## config.mk

```make
export PLATFORM = asap7
export DESIGN_NAME = multicycle_datapath_flat
export DESIGN_NICKNAME = d
export VERILOG_FILES = /design/src/rtl/multicycle_datapath_pkg.sv /design/src/rtl/multicycle_datapath_if.sv /design/src/rtl/multicycle_datapath_regfile.sv /design/src/rtl/multicycle_datapath.sv /design/src/flat_wrapper.sv
export SDC_FILE = /design/constraint.sdc
export NUM_CORES = 2
export LEC_CHECK = 0
export ABC_AREA = 1
export BUFFER_PORTS_ARGS = -buffer_cell BUFx2_ASAP7_75t_R
export CAP_MARGIN = 5
export CORE_UTILIZATION = 48
export CORNER = BC
export CTS_CLUSTER_DIAMETER = 5
export DETAILED_ROUTE_END_ITERATION = 8
export PLACE_DENSITY_LB_ADDON = 0.15
export SETUP_SLACK_MARGIN = 20.0
export SYNTH_ARGS = -nofsm -noshare
export SYNTH_HDL_FRONTEND = slang
export SYNTH_SLANG_ARGS = --single-unit
```

## constraint.sdc

```tcl
# times in ps, capacitances in fF
create_clock -name CLK -period 410 [get_ports CLK]
set_clock_uncertainty 15 [all_clocks]
set_input_delay 20.5 -clock CLK [delete_from_list [all_inputs] [get_ports CLK]]
set_output_delay 20.5 -clock CLK [all_outputs]
set_load 0.5 [all_outputs]
```

## src/rtl/multicycle_datapath_pkg.sv

```systemverilog
// Shared types and encodings for the multicycle MIPS-subset core.
// Optional build macro: MULTICYCLE_PERF_CNT_EN (cycle/instruction counters).
package multicycle_pkg;

    typedef enum logic [2:0] {
        FETCH  = 3'd0,
        DECODE = 3'd1,
        EXEC   = 3'd2,
        MEM    = 3'd3,
        WB     = 3'd4,
        HALT   = 3'd5
    } state_t;

    // Primary opcodes
    localparam logic [5:0] OP_RTYPE = 6'h00;
    localparam logic [5:0] OP_J     = 6'h02;
    localparam logic [5:0] OP_JAL   = 6'h03;
    localparam logic [5:0] OP_BEQ   = 6'h04;
    localparam logic [5:0] OP_ADDI  = 6'h08;
    localparam logic [5:0] OP_LW    = 6'h23;
    localparam logic [5:0] OP_SW    = 6'h2B;
    localparam logic [5:0] OP_HALT  = 6'h3F;

    // R-type funct codes
    localparam logic [5:0] FN_JR  = 6'h08;
    localparam logic [5:0] FN_ADD = 6'h20;
    localparam logic [5:0] FN_SUB = 6'h22;
    localparam logic [5:0] FN_AND = 6'h24;
    localparam logic [5:0] FN_OR  = 6'h25;
    localparam logic [5:0] FN_SLT = 6'h2A;

    // ALU control encodings, same as the existing control decoder
    localparam logic [3:0] ALU_AND = 4'b0000;
    localparam logic [3:0] ALU_OR  = 4'b0001;
    localparam logic [3:0] ALU_ADD = 4'b0010;
    localparam logic [3:0] ALU_SUB = 4'b0110;
    localparam logic [3:0] ALU_SLT = 4'b0111;

    // Map an opcode/funct pair onto the ALU control field.
    function automatic logic [3:0] alu_ctrl_f(input logic [5:0] op, input logic [5:0] fn);
        logic [3:0] ctrl;
        ctrl = ALU_ADD;
        if (op == OP_RTYPE) begin
            case (fn)
                FN_ADD:  ctrl = ALU_ADD;
                FN_SUB:  ctrl = ALU_SUB;
                FN_AND:  ctrl = ALU_AND;
                FN_OR:   ctrl = ALU_OR;
                FN_SLT:  ctrl = ALU_SLT;
                default: ctrl = ALU_ADD;
            endcase
        end else begin
            ctrl = ALU_ADD;
        end
        return ctrl;
    endfunction

    // True for every instruction the core executes (halt handled separately).
    function automatic logic is_legal_f(input logic [5:0] op, input logic [5:0] fn);
        logic ok;
        case (op)
            OP_RTYPE: begin
                case (fn)
                    FN_ADD, FN_SUB, FN_AND, FN_OR, FN_SLT, FN_JR: ok = 1'b1;
                    default: ok = 1'b0;
                endcase
            end
            OP_ADDI, OP_LW, OP_SW, OP_BEQ, OP_J, OP_JAL: ok = 1'b1;
            default: ok = 1'b0;
        endcase
        return ok;
    endfunction

endpackage

```

## src/rtl/multicycle_datapath_if.sv

```systemverilog
// Unified instruction/data memory port with a req/ready handshake.
// A transfer completes in the cycle where mem_req and mem_ready are both high.
interface multicycle_datapath_if #(
    parameter int XLEN   = 32,
    parameter int ADDR_W = 32
) ();
    logic              mem_req;
    logic              mem_we;
    logic [ADDR_W-1:0] mem_addr;
    logic [XLEN-1:0]   mem_wdata;
    logic [XLEN-1:0]   mem_rdata;
    logic              mem_ready;

    modport master (
        output mem_req, mem_we, mem_addr, mem_wdata,
        input  mem_rdata, mem_ready
    );

    modport slave (
        input  mem_req, mem_we, mem_addr, mem_wdata,
        output mem_rdata, mem_ready
    );
endinterface

```

## src/rtl/multicycle_datapath_regfile.sv

```systemverilog
// 32 x XLEN register file: two combinational read ports, one write port,
// R0 reads as zero and ignores writes, whole array clears on reset.
module mc_regfile #(
    parameter int XLEN = 32
) (
    input  logic            clk_i,
    input  logic            rst_n_i,
    input  logic [4:0]      ra1_i,
    input  logic [4:0]      ra2_i,
    output logic [XLEN-1:0] rd1_o,
    output logic [XLEN-1:0] rd2_o,
    input  logic            we_i,
    input  logic [4:0]      wa_i,
    input  logic [XLEN-1:0] wd_i
);
    logic [XLEN-1:0] regs_q [32];

    // Register array: synchronous clear, single write port, R0 never written.
    always_ff @(posedge clk_i) begin
        if (!rst_n_i) begin
            for (int i = 0; i < 32; i++) begin
                regs_q[i] <= '0;
            end
        end else if (we_i && (wa_i != 5'd0)) begin
            regs_q[wa_i] <= wd_i;
        end else begin
            regs_q[0] <= '0;
        end
    end

    assign rd1_o = (ra1_i == 5'd0) ? '0 : regs_q[ra1_i];
    assign rd2_o = (ra2_i == 5'd0) ? '0 : regs_q[ra2_i];
endmodule

```

## src/rtl/multicycle_datapath.sv

```systemverilog
// Multicycle MIPS-subset core: FETCH/DECODE/EXEC/MEM/WB/HALT sequencer over a
// shared datapath and a single stallable memory port.
// Optional build macro: MULTICYCLE_PERF_CNT_EN enables cycle_count/instr_count.
module multicycle_datapath
    import multicycle_pkg::*;
#(
    parameter int                XLEN     = 32,
    parameter int                ADDR_W   = 32,
    parameter logic [ADDR_W-1:0] RESET_PC = '0
) (
    input  logic                  CLK,
    input  logic                  rst,
    multicycle_datapath_if.master mem,
    output logic [ADDR_W-1:0]     pc_out,
    output logic                  wb_valid,
    output logic [4:0]            wb_addr,
    output logic [XLEN-1:0]       result,
    output logic                  halted,
    output logic                  illegal,
    output logic [31:0]           cycle_count,
    output logic [31:0]           instr_count
);
    state_t            state_q, state_d;
    logic [ADDR_W-1:0] pc_q, pc_d, target_q, target_d;
    logic [31:0]       ir_q, ir_d;
    logic [XLEN-1:0]   a_q, a_d, b_q, b_d, imm_q, imm_d;
    logic [XLEN-1:0]   aluout_q, aluout_d, mdr_q, mdr_d;
    logic              mem_req_q, mem_req_d, mem_we_q, mem_we_d;
    logic [ADDR_W-1:0] mem_addr_q, mem_addr_d;
    logic [XLEN-1:0]   mem_wdata_q, mem_wdata_d;
    logic              wb_valid_q, wb_valid_d;
    logic [4:0]        wb_addr_q, wb_addr_d;
    logic [XLEN-1:0]   result_q, result_d;
    logic              halted_q, halted_d, illegal_q, illegal_d;

    logic [5:0]        opcode_s, funct_s;
    logic [4:0]        rs_s, rt_s, rd_s;
    logic [XLEN-1:0]   imm_ext_s, rf_rd1_s, rf_rd2_s, ea_s, rf_wd_s;
    logic              rf_we_s, xfer_s;
    logic [4:0]        rf_wa_s;

    assign opcode_s  = ir_q[31:26];
    assign rs_s      = ir_q[25:21];
    assign rt_s      = ir_q[20:16];
    assign rd_s      = ir_q[15:11];
    assign funct_s   = ir_q[5:0];
    assign imm_ext_s = {{(XLEN-16){ir_q[15]}}, ir_q[15:0]};
    assign xfer_s    = mem_req_q & mem.mem_ready;

    // ALU: add/sub wrap, slt is a signed compare at full width.
    function automatic logic [XLEN-1:0] alu_f(input logic [3:0] ctrl,
                                              input logic [XLEN-1:0] x,
                                              input logic [XLEN-1:0] y);
        logic [XLEN-1:0] r;
        case (ctrl)
            ALU_AND: r = x & y;
            ALU_OR:  r = x | y;
            ALU_ADD: r = x + y;
            ALU_SUB: r = x - y;
            ALU_SLT: r = ($signed(x) < $signed(y)) ? XLEN'(1'b1) : '0;
            default: r = x + y;
        endcase
        return r;
    endfunction

    mc_regfile #(.XLEN(XLEN)) u_regfile (
        .clk_i   (CLK),
        .rst_n_i (rst),
        .ra1_i   (rs_s),
        .ra2_i   (rt_s),
        .rd1_o   (rf_rd1_s),
        .rd2_o   (rf_rd2_s),
        .we_i    (rf_we_s),
        .wa_i    (rf_wa_s),
        .wd_i    (rf_wd_s)
    );

    // Next-state, datapath updates and registered-output next values.
    always_comb begin
        state_d    = state_q;
        pc_d       = pc_q;
        ir_d       = ir_q;
        a_d        = a_q;
        b_d        = b_q;
        imm_d      = imm_q;
        target_d   = target_q;
        aluout_d   = aluout_q;
        mdr_d      = mdr_q;
        illegal_d  = illegal_q;
        wb_valid_d = 1'b0;
        wb_addr_d  = wb_addr_q;
        result_d   = result_q;
        rf_we_s    = 1'b0;
        rf_wa_s    = 5'd0;
        rf_wd_s    = '0;
        ea_s       = a_q + imm_q;

        case (state_q)
            FETCH: begin
                if (xfer_s) begin
                    ir_d    = mem.mem_rdata[31:0];
                    pc_d    = pc_q + ADDR_W'(3'd4);
                    state_d = DECODE;
                end else begin
                    state_d = FETCH;
                end
            end
            DECODE: begin
                a_d      = rf_rd1_s;
                b_d      = rf_rd2_s;
                imm_d    = imm_ext_s;
                target_d = pc_q + {imm_ext_s[ADDR_W-3:0], 2'b00};
                if (opcode_s == OP_HALT) begin
                    state_d = HALT;
                end else if (!is_legal_f(opcode_s, funct_s)) begin
                    state_d   = HALT;
                    illegal_d = 1'b1;
                end else begin
                    state_d = EXEC;
                end
            end
            EXEC: begin
                case (opcode_s)
                    OP_RTYPE: begin
                        if (funct_s == FN_JR) begin
                            pc_d    = a_q[ADDR_W-1:0];
                            state_d = FETCH;
                        end else begin
                            aluout_d = alu_f(alu_ctrl_f(opcode_s, funct_s), a_q, b_q);
                            state_d  = WB;
                        end
                    end
                    OP_ADDI: begin
                        aluout_d = alu_f(ALU_ADD, a_q, imm_q);
                        state_d  = WB;
                    end
                    OP_LW, OP_SW: begin
                        aluout_d = ea_s;
                        if (ea_s[1:0] != 2'b00) begin
                            state_d   = HALT;
                            illegal_d = 1'b1;
                        end else begin
                            state_d = MEM;
                        end
                    end
                    OP_BEQ: begin
                        pc_d    = (a_q == b_q) ? target_q : pc_q;
                        state_d = FETCH;
                    end
                    OP_J: begin
                        pc_d    = {pc_q[ADDR_W-1:28], ir_q[25:0], 2'b00};
                        state_d = FETCH;
                    end
                    OP_JAL: begin
                        // Link value is the PC already advanced past the jal.
                        pc_d       = {pc_q[ADDR_W-1:28], ir_q[25:0], 2'b00};
                        rf_we_s    = 1'b1;
                        rf_wa_s    = 5'd31;
                        rf_wd_s    = XLEN'(pc_q);
                        wb_valid_d = 1'b1;
                        wb_addr_d  = 5'd31;
                        result_d   = XLEN'(pc_q);
                        state_d    = FETCH;
                    end
                    default: begin
                        state_d   = HALT;
                        illegal_d = 1'b1;
                    end
                endcase
            end
            MEM: begin
                if (xfer_s) begin
                    if (opcode_s == OP_SW) begin
                        state_d = FETCH;
                    end else begin
                        mdr_d   = mem.mem_rdata;
                        state_d = WB;
                    end
                end else begin
                    state_d = MEM;
                end
            end
            WB: begin
                rf_we_s    = 1'b1;
                rf_wa_s    = (opcode_s == OP_RTYPE) ? rd_s : rt_s;
                rf_wd_s    = (opcode_s == OP_LW) ? mdr_q : aluout_q;
                wb_valid_d = 1'b1;
                wb_addr_d  = rf_wa_s;
                result_d   = rf_wd_s;
                state_d    = FETCH;
            end
            HALT: begin
                state_d = HALT;
            end
            default: begin
                state_d   = HALT;
                illegal_d = 1'b1;
            end
        endcase

        // Memory outputs are set up one cycle ahead so they are flop-driven
        // and stay constant for the entire request, including wait cycles.
        mem_req_d  = (state_d == FETCH) || (state_d == MEM);
        mem_we_d   = (state_d == MEM) && (opcode_s == OP_SW);
        mem_addr_d = (state_d == MEM) ? aluout_d[ADDR_W-1:0] : pc_d;
        if ((state_d == MEM) && (opcode_s == OP_SW)) begin
            mem_wdata_d = b_q;
        end else begin
            mem_wdata_d = mem_wdata_q;
        end
        halted_d = (state_d == HALT);
    end

    // FSM state register.
    always_ff @(posedge CLK) begin
        if (!rst) begin
            state_q <= FETCH;
        end else begin
            state_q <= state_d;
        end
    end

    // Datapath registers: PC, IR, operand latches, ALUOut, MDR.
    always_ff @(posedge CLK) begin
        if (!rst) begin
            pc_q     <= RESET_PC;
            ir_q     <= 32'd0;
            a_q      <= '0;
            b_q      <= '0;
            imm_q    <= '0;
            target_q <= '0;
            aluout_q <= '0;
            mdr_q    <= '0;
        end else begin
            pc_q     <= pc_d;
            ir_q     <= ir_d;
            a_q      <= a_d;
            b_q      <= b_d;
            imm_q    <= imm_d;
            target_q <= target_d;
            aluout_q <= aluout_d;
            mdr_q    <= mdr_d;
        end
    end

    // Registered outputs: memory port, retirement report and status flags.
    always_ff @(posedge CLK) begin
        if (!rst) begin
            mem_req_q   <= 1'b0;
            mem_we_q    <= 1'b0;
            mem_addr_q  <= RESET_PC;
            mem_wdata_q <= '0;
            wb_valid_q  <= 1'b0;
            wb_addr_q   <= 5'd0;
            result_q    <= '0;
            halted_q    <= 1'b0;
            illegal_q   <= 1'b0;
        end else begin
            mem_req_q   <= mem_req_d;
            mem_we_q    <= mem_we_d;
            mem_addr_q  <= mem_addr_d;
            mem_wdata_q <= mem_wdata_d;
            wb_valid_q  <= wb_valid_d;
            wb_addr_q   <= wb_addr_d;
            result_q    <= result_d;
            halted_q    <= halted_d;
            illegal_q   <= illegal_d;
        end
    end

    assign mem.mem_req   = mem_req_q;
    assign mem.mem_we    = mem_we_q;
    assign mem.mem_addr  = mem_addr_q;
    assign mem.mem_wdata = mem_wdata_q;
    assign pc_out        = pc_q;
    assign wb_valid      = wb_valid_q;
    assign wb_addr       = wb_addr_q;
    assign result        = result_q;
    assign halted        = halted_q;
    assign illegal       = illegal_q;

`ifdef MULTICYCLE_PERF_CNT_EN
    logic [31:0] cycle_cnt_q, instr_cnt_q;

    // Performance counters: live cycles, and instructions that return to FETCH.
    always_ff @(posedge CLK) begin
        if (!rst) begin
            cycle_cnt_q <= 32'd0;
            instr_cnt_q <= 32'd0;
        end else begin
            cycle_cnt_q <= halted_q ? cycle_cnt_q : cycle_cnt_q + 32'd1;
            instr_cnt_q <= ((state_q != FETCH) && (state_d == FETCH)) ?
                           instr_cnt_q + 32'd1 : instr_cnt_q;
        end
    end

    assign cycle_count = cycle_cnt_q;
    assign instr_count = instr_cnt_q;
`else
    assign cycle_count = 32'd0;
    assign instr_count = 32'd0;
`endif

endmodule

```

## src/flat_wrapper.sv

```systemverilog
// flat-port wrapper written by rule: the top's interface ports become plain ports
module multicycle_datapath_flat import multicycle_pkg::*;
#(
    parameter int                XLEN     = 32,
    parameter int                ADDR_W   = 32,
    parameter logic [ADDR_W-1:0] RESET_PC = '0
)
  (CLK, rst, pc_out, wb_valid, wb_addr, result, halted, illegal, cycle_count, instr_count, mem_mem_req, mem_mem_we, mem_mem_addr, mem_mem_wdata, mem_mem_rdata, mem_mem_ready);
  multicycle_datapath_if #(.XLEN(XLEN), .ADDR_W(ADDR_W)) mem_i ();
  input  logic CLK;
  input  logic rst;
  output logic [ADDR_W-1:0] pc_out;
  output logic wb_valid;
  output logic [4:0] wb_addr;
  output logic [XLEN-1:0] result;
  output logic halted;
  output logic illegal;
  output logic [31:0] cycle_count;
  output logic [31:0] instr_count;
  output wire logic [$bits(mem_i.mem_req)-1:0] mem_mem_req;
  output wire logic [$bits(mem_i.mem_we)-1:0] mem_mem_we;
  output wire logic [$bits(mem_i.mem_addr)-1:0] mem_mem_addr;
  output wire logic [$bits(mem_i.mem_wdata)-1:0] mem_mem_wdata;
  input wire logic [$bits(mem_i.mem_rdata)-1:0] mem_mem_rdata;
  input wire logic [$bits(mem_i.mem_ready)-1:0] mem_mem_ready;
  assign mem_mem_req = mem_i.mem_req;
  assign mem_mem_we = mem_i.mem_we;
  assign mem_mem_addr = mem_i.mem_addr;
  assign mem_mem_wdata = mem_i.mem_wdata;
  assign mem_i.mem_rdata = mem_mem_rdata;
  assign mem_i.mem_ready = mem_mem_ready;
  multicycle_datapath #(.XLEN(XLEN), .ADDR_W(ADDR_W), .RESET_PC(RESET_PC)) u_core (.CLK(CLK), .rst(rst), .mem(mem_i), .pc_out(pc_out), .wb_valid(wb_valid), .wb_addr(wb_addr), .result(result), .halted(halted), .illegal(illegal), .cycle_count(cycle_count), .instr_count(instr_count));
endmodule
```

**Word level (Yosys, flattened, before mapping)**

Memory sizes are Yosys's and may differ from the RTL's. A register that Yosys moved wholly into a read port is not among the register bits.
Cells that the tools add are included.

- Flip-flop bits (word level): 285
- Memory bits (writable): 1024
- Bits of input ports: 35
- Output and inout bits: 202
- Logic and storage cells: 139
- Memories kept: 1

- Add/subtract/negate cells: 5
- $lt $le $gt $ge: 1
- Equality and inequality tests: 29
- Multiplexer cells: 56
- Bitwise gates (word level): 6
- Reduce and logical (&&, ||, !) cells: 25

Memory list:

| memory | words | bits a word | read ports | clocked after memory_dff | write ports | line | source |
|---|---|---|---|---|---|---|---|
| u_core.u_regfile.regs_q | 32 | 32 | 2 | 2 | 32 | multicycle_datapath_regfile.sv:16 | `logic [XLEN-1:0] regs_q [32];` |

Operators with widths:

| operator | count |
|---|---|
| 32-bit two-way mux | 11 |
| 32-bit one-hot mux with 2 select lines | 4 |
| 32-bit one-hot mux with 4 select lines | 1 |
| 32-bit adder | 3 |
| 32-bit one-hot mux with 3 select lines | 1 |
| 6-bit == test (second input constant) | 8 |
| 32-bit by 3-bit adder with 32-bit output (second input constant) | 1 |
| 32-bit bitwise AND | 1 |
| 32-bit == test | 1 |
| 32-bit less-than comparator | 1 |
| 32-bit OR | 1 |
| 32-bit OR reduction | 1 |
| 32-bit subtractor | 1 |
| 3-bit one-hot mux with 4 select lines | 2 |
| 5-bit two-way mux | 4 |
| 5-bit one-hot mux with 2 select lines | 2 |
| 3-bit two-way mux | 6 |
| 1-bit two-way mux | 17 |
| 3-bit one-hot mux with 5 select lines | 1 |
| 6-bit by 2-bit == test with 1-bit output (second input constant) | 2 |
| 6-bit by 4-bit == test with 1-bit output (second input constant) | 2 |
| 4-bit two-way mux | 3 |
| 6-bit OR reduction | 2 |
| 3-bit by 2-bit == test with 1-bit output (second input constant) | 3 |
| 27 further kinds | 43 |

**Depth between registers and ports, before layout**

- Depth after elaboration: 11
- Depth in mapped cells: 18
- Depth with buffers taken out: 17

**Cells and area by module**

A second synthesis with hierarchy kept.

- Cells, all modules: 10855
- Area total of the unflattened synthesis: 1333.443 um2

By module, submodules not included:

| module | instances | cells an instance | area each (um2) | seq. area each (um2) |
|---|---|---|---|---|
| mc_regfile | 1 | 7169 | 918.875 | 289.267 |
| multicycle_datapath | 1 | 3686 | 414.568 | 101.768 |

**Worst setup path before layout**

Ideal clock, no wire load.

- Path type: flip-flop to flip-flop
- Start point: reg u_core.a_q[1], read port of u_core.u_regfile.regs_q
- End point: reg u_core.aluout_q[19]
- Library setup time: 11.6 ps
- Data arrival time: 306.2 ps
- Required time: 383.4 ps
- Slack: 77.2 ps
- Stages on the path, launching flop included: 18
- Buffers on the path: 1
- Clock period less this slack: 332.8 ps
- Path through: DFFHQNx1 BUFx2 INVx1 FAx1 INVx1 FAx1 INVx1 NAND3x1 NAND2x1 INVx1 OAI21x1 AOI21x1 XOR2x2 OAI21x1 OAI21x1 NAND2x1 AOI21x1 NOR2x1

- Word-level cells in the longest chain between the ends: 5
- Elaborated cells on any way between the ends: 7
- Those cells by class: add/sub: 3; mux: 4

RTL lines:

| what | line | source |
|---|---|---|
| from (decl) | multicycle_datapath.sv:26 | `logic [XLEN-1:0] a_q, a_d, b_q, b_d, imm_q, imm_d;` |
| 32-bit adder or 32-bit subtractor (tied branches) | multicycle_datapath.sv:58, multicycle_datapath.sv:61, multicycle_datapath.sv:59 |  |
| 32-bit one-hot mux with 4 select lines | multicycle_datapath.sv:55 | `case (ctrl)` |
| 32-bit two-way mux | multicycle_datapath.sv:125 | `if (funct_s == FN_JR) begin` |
| 32-bit one-hot mux with 2 select lines * | multicycle_datapath.sv:123 | `case (opcode_s)` |
| 32-bit two-way mux * | multicycle_datapath.sv:98 | `case (state_q)` |
| to (signal assigned) | multicycle_datapath.sv:241 | `aluout_q <= aluout_d;` |
| to (decl) | multicycle_datapath.sv:27 | `logic [XLEN-1:0] aluout_q, aluout_d, mdr_q, mdr_d;` |

Mark *: on every way between the ends. The rest lies on a longest branch, timed or not.
A chain may end at the register's enable or synchronous reset.

==> reports/qor.csv <==
metric;value;unit
synth_top_area_cell;DFFHQNx1;
die_w;51.4;um
crit_path_top_delay_cell;DFFHQNx1;
wl_m4;6.30;mm
p_per_area;17200;mW/mm2
area.growth.synth_to_final;12.5;%
finalWorstPathRequiredPeriod;399;ps
drt_iter0_markers;2377;
cts.path.max_buffers;3;
power_frac_seq;23.7;%
cts_max_level;4;
synth_warnings;1;
design_area;0.00132;mm2
setup_viol;0;
worst_ep_required_time;470;ps
crit_fanout;32;
path_cells;AND2x4, AND3x4, NAND2x2, INVx1, NAND2x1, AND3x1, NOR2x1, AND3x1, NAND2x2, AND3x2, BUFx3, NAND2x2, BUFx6f, OAI22x1;
syn_inst;9277;
ys_seq_area_share;33.4;%
cp-end-kind;register;
tns;0;ps
clkTransAtPathRegs;11;ps
worst_setup_path_start_kind;register;
grt_pass1_vias;82200;
maxCapViolations;0;
mostFrequentLayoutCells;1334 x DFFHQNx1, 1210 x INVx1, 1016 x AO21x1;
syn_area;0.00117;mm2
insertion_delay;101;ps
path_class;register to register;
final_common_cell;DFFHQNx1;
die-area;0.00264;mm2
io_buffers;172;
root_buffer;BUFx16f;
grtUsageTotal;18.3;%
finalWirelength;42.1;mm
hpwl;30.0;mm
cts_tree;done;
grt_overflow;0;
power.internal;0.0154;W
start_util;48.3;%
p_sw_share;32.0;%
netlist.area_leader.share;33.4;%
drc;0;
grt_pass1_wl;57.6;mm
finish.net_count;9525;
grt_setup_unrepaired;yes;
slew_headroom;0.0545;%
num_vias;96900;
cts_buffers;199;
p_clk_share;48.8;%
crit_top_cell;NAND2x2;
status;finished, final reports clean;
max_freq;2500;MHz
insertedDiodeCount;0;
m3_length;20.3;mm
hold_viol_final;0;
synth.area.top_cells;DFFHQNx1 33%, OAI22x1 7.9%, AO21x1 7.6%;
power.net_switching;0.00724;W
finalMaxSlewViolations;0;
synthFlopType;DFFHQNx1;
ios;237;
worst_ep_arrival_time;459;ps
pwr-share-comb;27.5;%
ant_nets;0;
drive_above_1_share;25.3;%
vias_per_cell;9.58;
wl_m2;13.4;mm
syn_avg_cell_area;0.126;um2
core_area;0.00243;mm2
hp-class;input pin to register;
peakVddDrop;7.74;mV
placed_cell_area;0.00117;mm2
wl_per_cell;4.17;um
ys_ff_latch;1341;
synth_cell_type_count;46;
grt_max_degree;99;
die_y;51.4;um
async_reset_ff_share;0;%
num_rows;182;
place_congestion;0.660;
dr.pass1.iters;7;
leakage;876;nW
fin_crit_sh;97.4;%
max_stage_delay;46;ps
max_slew.worst_pin.slew;320;ps
cts_sinks;1341;
==> per-stage QoR <==
step	util, %	cells	setup slack [ps]	power (W)	hold slack (ps)
floorplan	-	9340	77.2	0.0103	11.1
global placement	48.4	9459	18.0	0.0114	19.0
detailed placement	48.4	9459	16.5	0.0115	19.4
CTS	54.3	10100	20.3	0.0225	0.0510
global route	54.3	10100	12.6	0.0229	8.54
finish	54.3	10100	10.8	0.0226	19.0
==> cell families (layout without fill, tap and decap cells) <==
logic type	after synthesis	after routing	share of synthesized area, %
other cells	1	64	0.00373
xor+xnor	158	158	2.16
simple gates	1535	1535	12.0
buf+inv	2186	2505	10.9
fa+ha+maj	19	19	0.250
flops	1341	1341	33.4
compound gates	4037	4037	41.3
==> registers in the layout, summed over array words and instances, names as in the netlist, 3 cells and up <==
name	flops
u_core.ir_q	32
u_core.aluout_q	32
u_core.mdr_q	32
u_core.a_q	32
u_core.wb_addr	5
u_core.u_regfile.regs_q	992
u_core.state_q	3
u_core.imm_q	16
u_core.result	32
u_core.target_q	32
u_core.mem.mem_addr	32
u_core.mem.mem_wdata	32
u_core.b_q	32
u_core.pc_out	32
==> area by class of cell <==
| class | instances | area [um2] |
|---|---|---|
| fillers | 12200 | 1110 |
| multi-input cells | 5749 | 654 |
| flip-flops and latches | 1341 | 391 |
| clock buffers | 284 | 106 |
| repair buffers | 898 | 78.6 |
| inverters | 1231 | 54.3 |
| clock inverters | 92 | 16.8 |
| well taps | 456 | 13.3 |
| tie cells | 64 | 2.80 |
==> path summary, 6_finish.rpt <==
path                                     end  cells past startpoint                       startpoint  slack, ps
min reg2reg  u_core.u_regfile.regs_q[13][12]                      1  u_core.u_regfile.regs_q[13][12]         19
max          u_core.u_regfile.regs_q[24][24]                     14                  u_core.ir_q[30]         11
max reg2reg  u_core.u_regfile.regs_q[24][24]                     14                  u_core.ir_q[30]         11
min                          u_core.ir_q[25]                      9                mem_mem_rdata[25]         19
==> layer usage <==
layer | up-vias | share of wire, % | global-route usage (%)
M1 | 33000 | - | -
M2 | 54400 | 32 | 38.3
M3 | 8393 | 48 | 37.5
M4 | 1077 | 15 | 7.87
M5 | 20 | 4.8 | 5.74
M6 | 8 | 0.043 | 0
M7 | - | 0.078 | 0.129
==> worst max-delay path, delay by kind of cell (launching register included) <==
family	cells	cell delay (ps)
simple gates	10	196
buf+inv	3	69
flops	1	46
compound gates	1	23
==> repair_timing <==
action	4_1_cts	5_1_grt
setup endpoints to repair	13	213
resized for setup	3	12
setup buffers	0	2
endpoints found under the hold margin	263	0
hold buffers	278	0
cloned	0	0
==> cells in the mapped netlist (13+ instances only) <==
cell type	n
OR3x1	13
DFFHQNx1	1341
AO22x1	201
OAI21x1	395
AND3x1	71
BUFx2	863
OA21x2	487
OR2x2	25
NOR3x1	13
OA22x2	48
BUFx6f	19
OA211x2	86
XOR2x2	97
MAJx2	13
NOR2x1	530
AOI21x1	389
INVx1	1224
AO32x1	242
BUFx3	51
NAND3x1	33
NAND2x1	461
XNOR2x2	61
AO21x1	1016
AND2x2	266
OAI22x1	636
AOI221x1	168
OR4x1	82
AO221x1	293
NAND2x2	19
AOI22x1	62
==> power by group through the flow <==
| stage | Combinational [W] | Sequential (W) | Clock, W |
|---|---|---|---|
| final | 0.00621 | 0.00536 | 0.0110 |
| after global routing | 0.00630 | 0.00536 | 0.0113 |
| after CTS | 0.00605 | 0.00536 | 0.0111 |
| after detailed placement | 0.00597 | 0.00549 | 0 |
| after global placement | 0.00595 | 0.00550 | 0 |
| after floorplan | 0.00487 | 0.00543 | 0 |
Power figures use the tool's default switching activity.
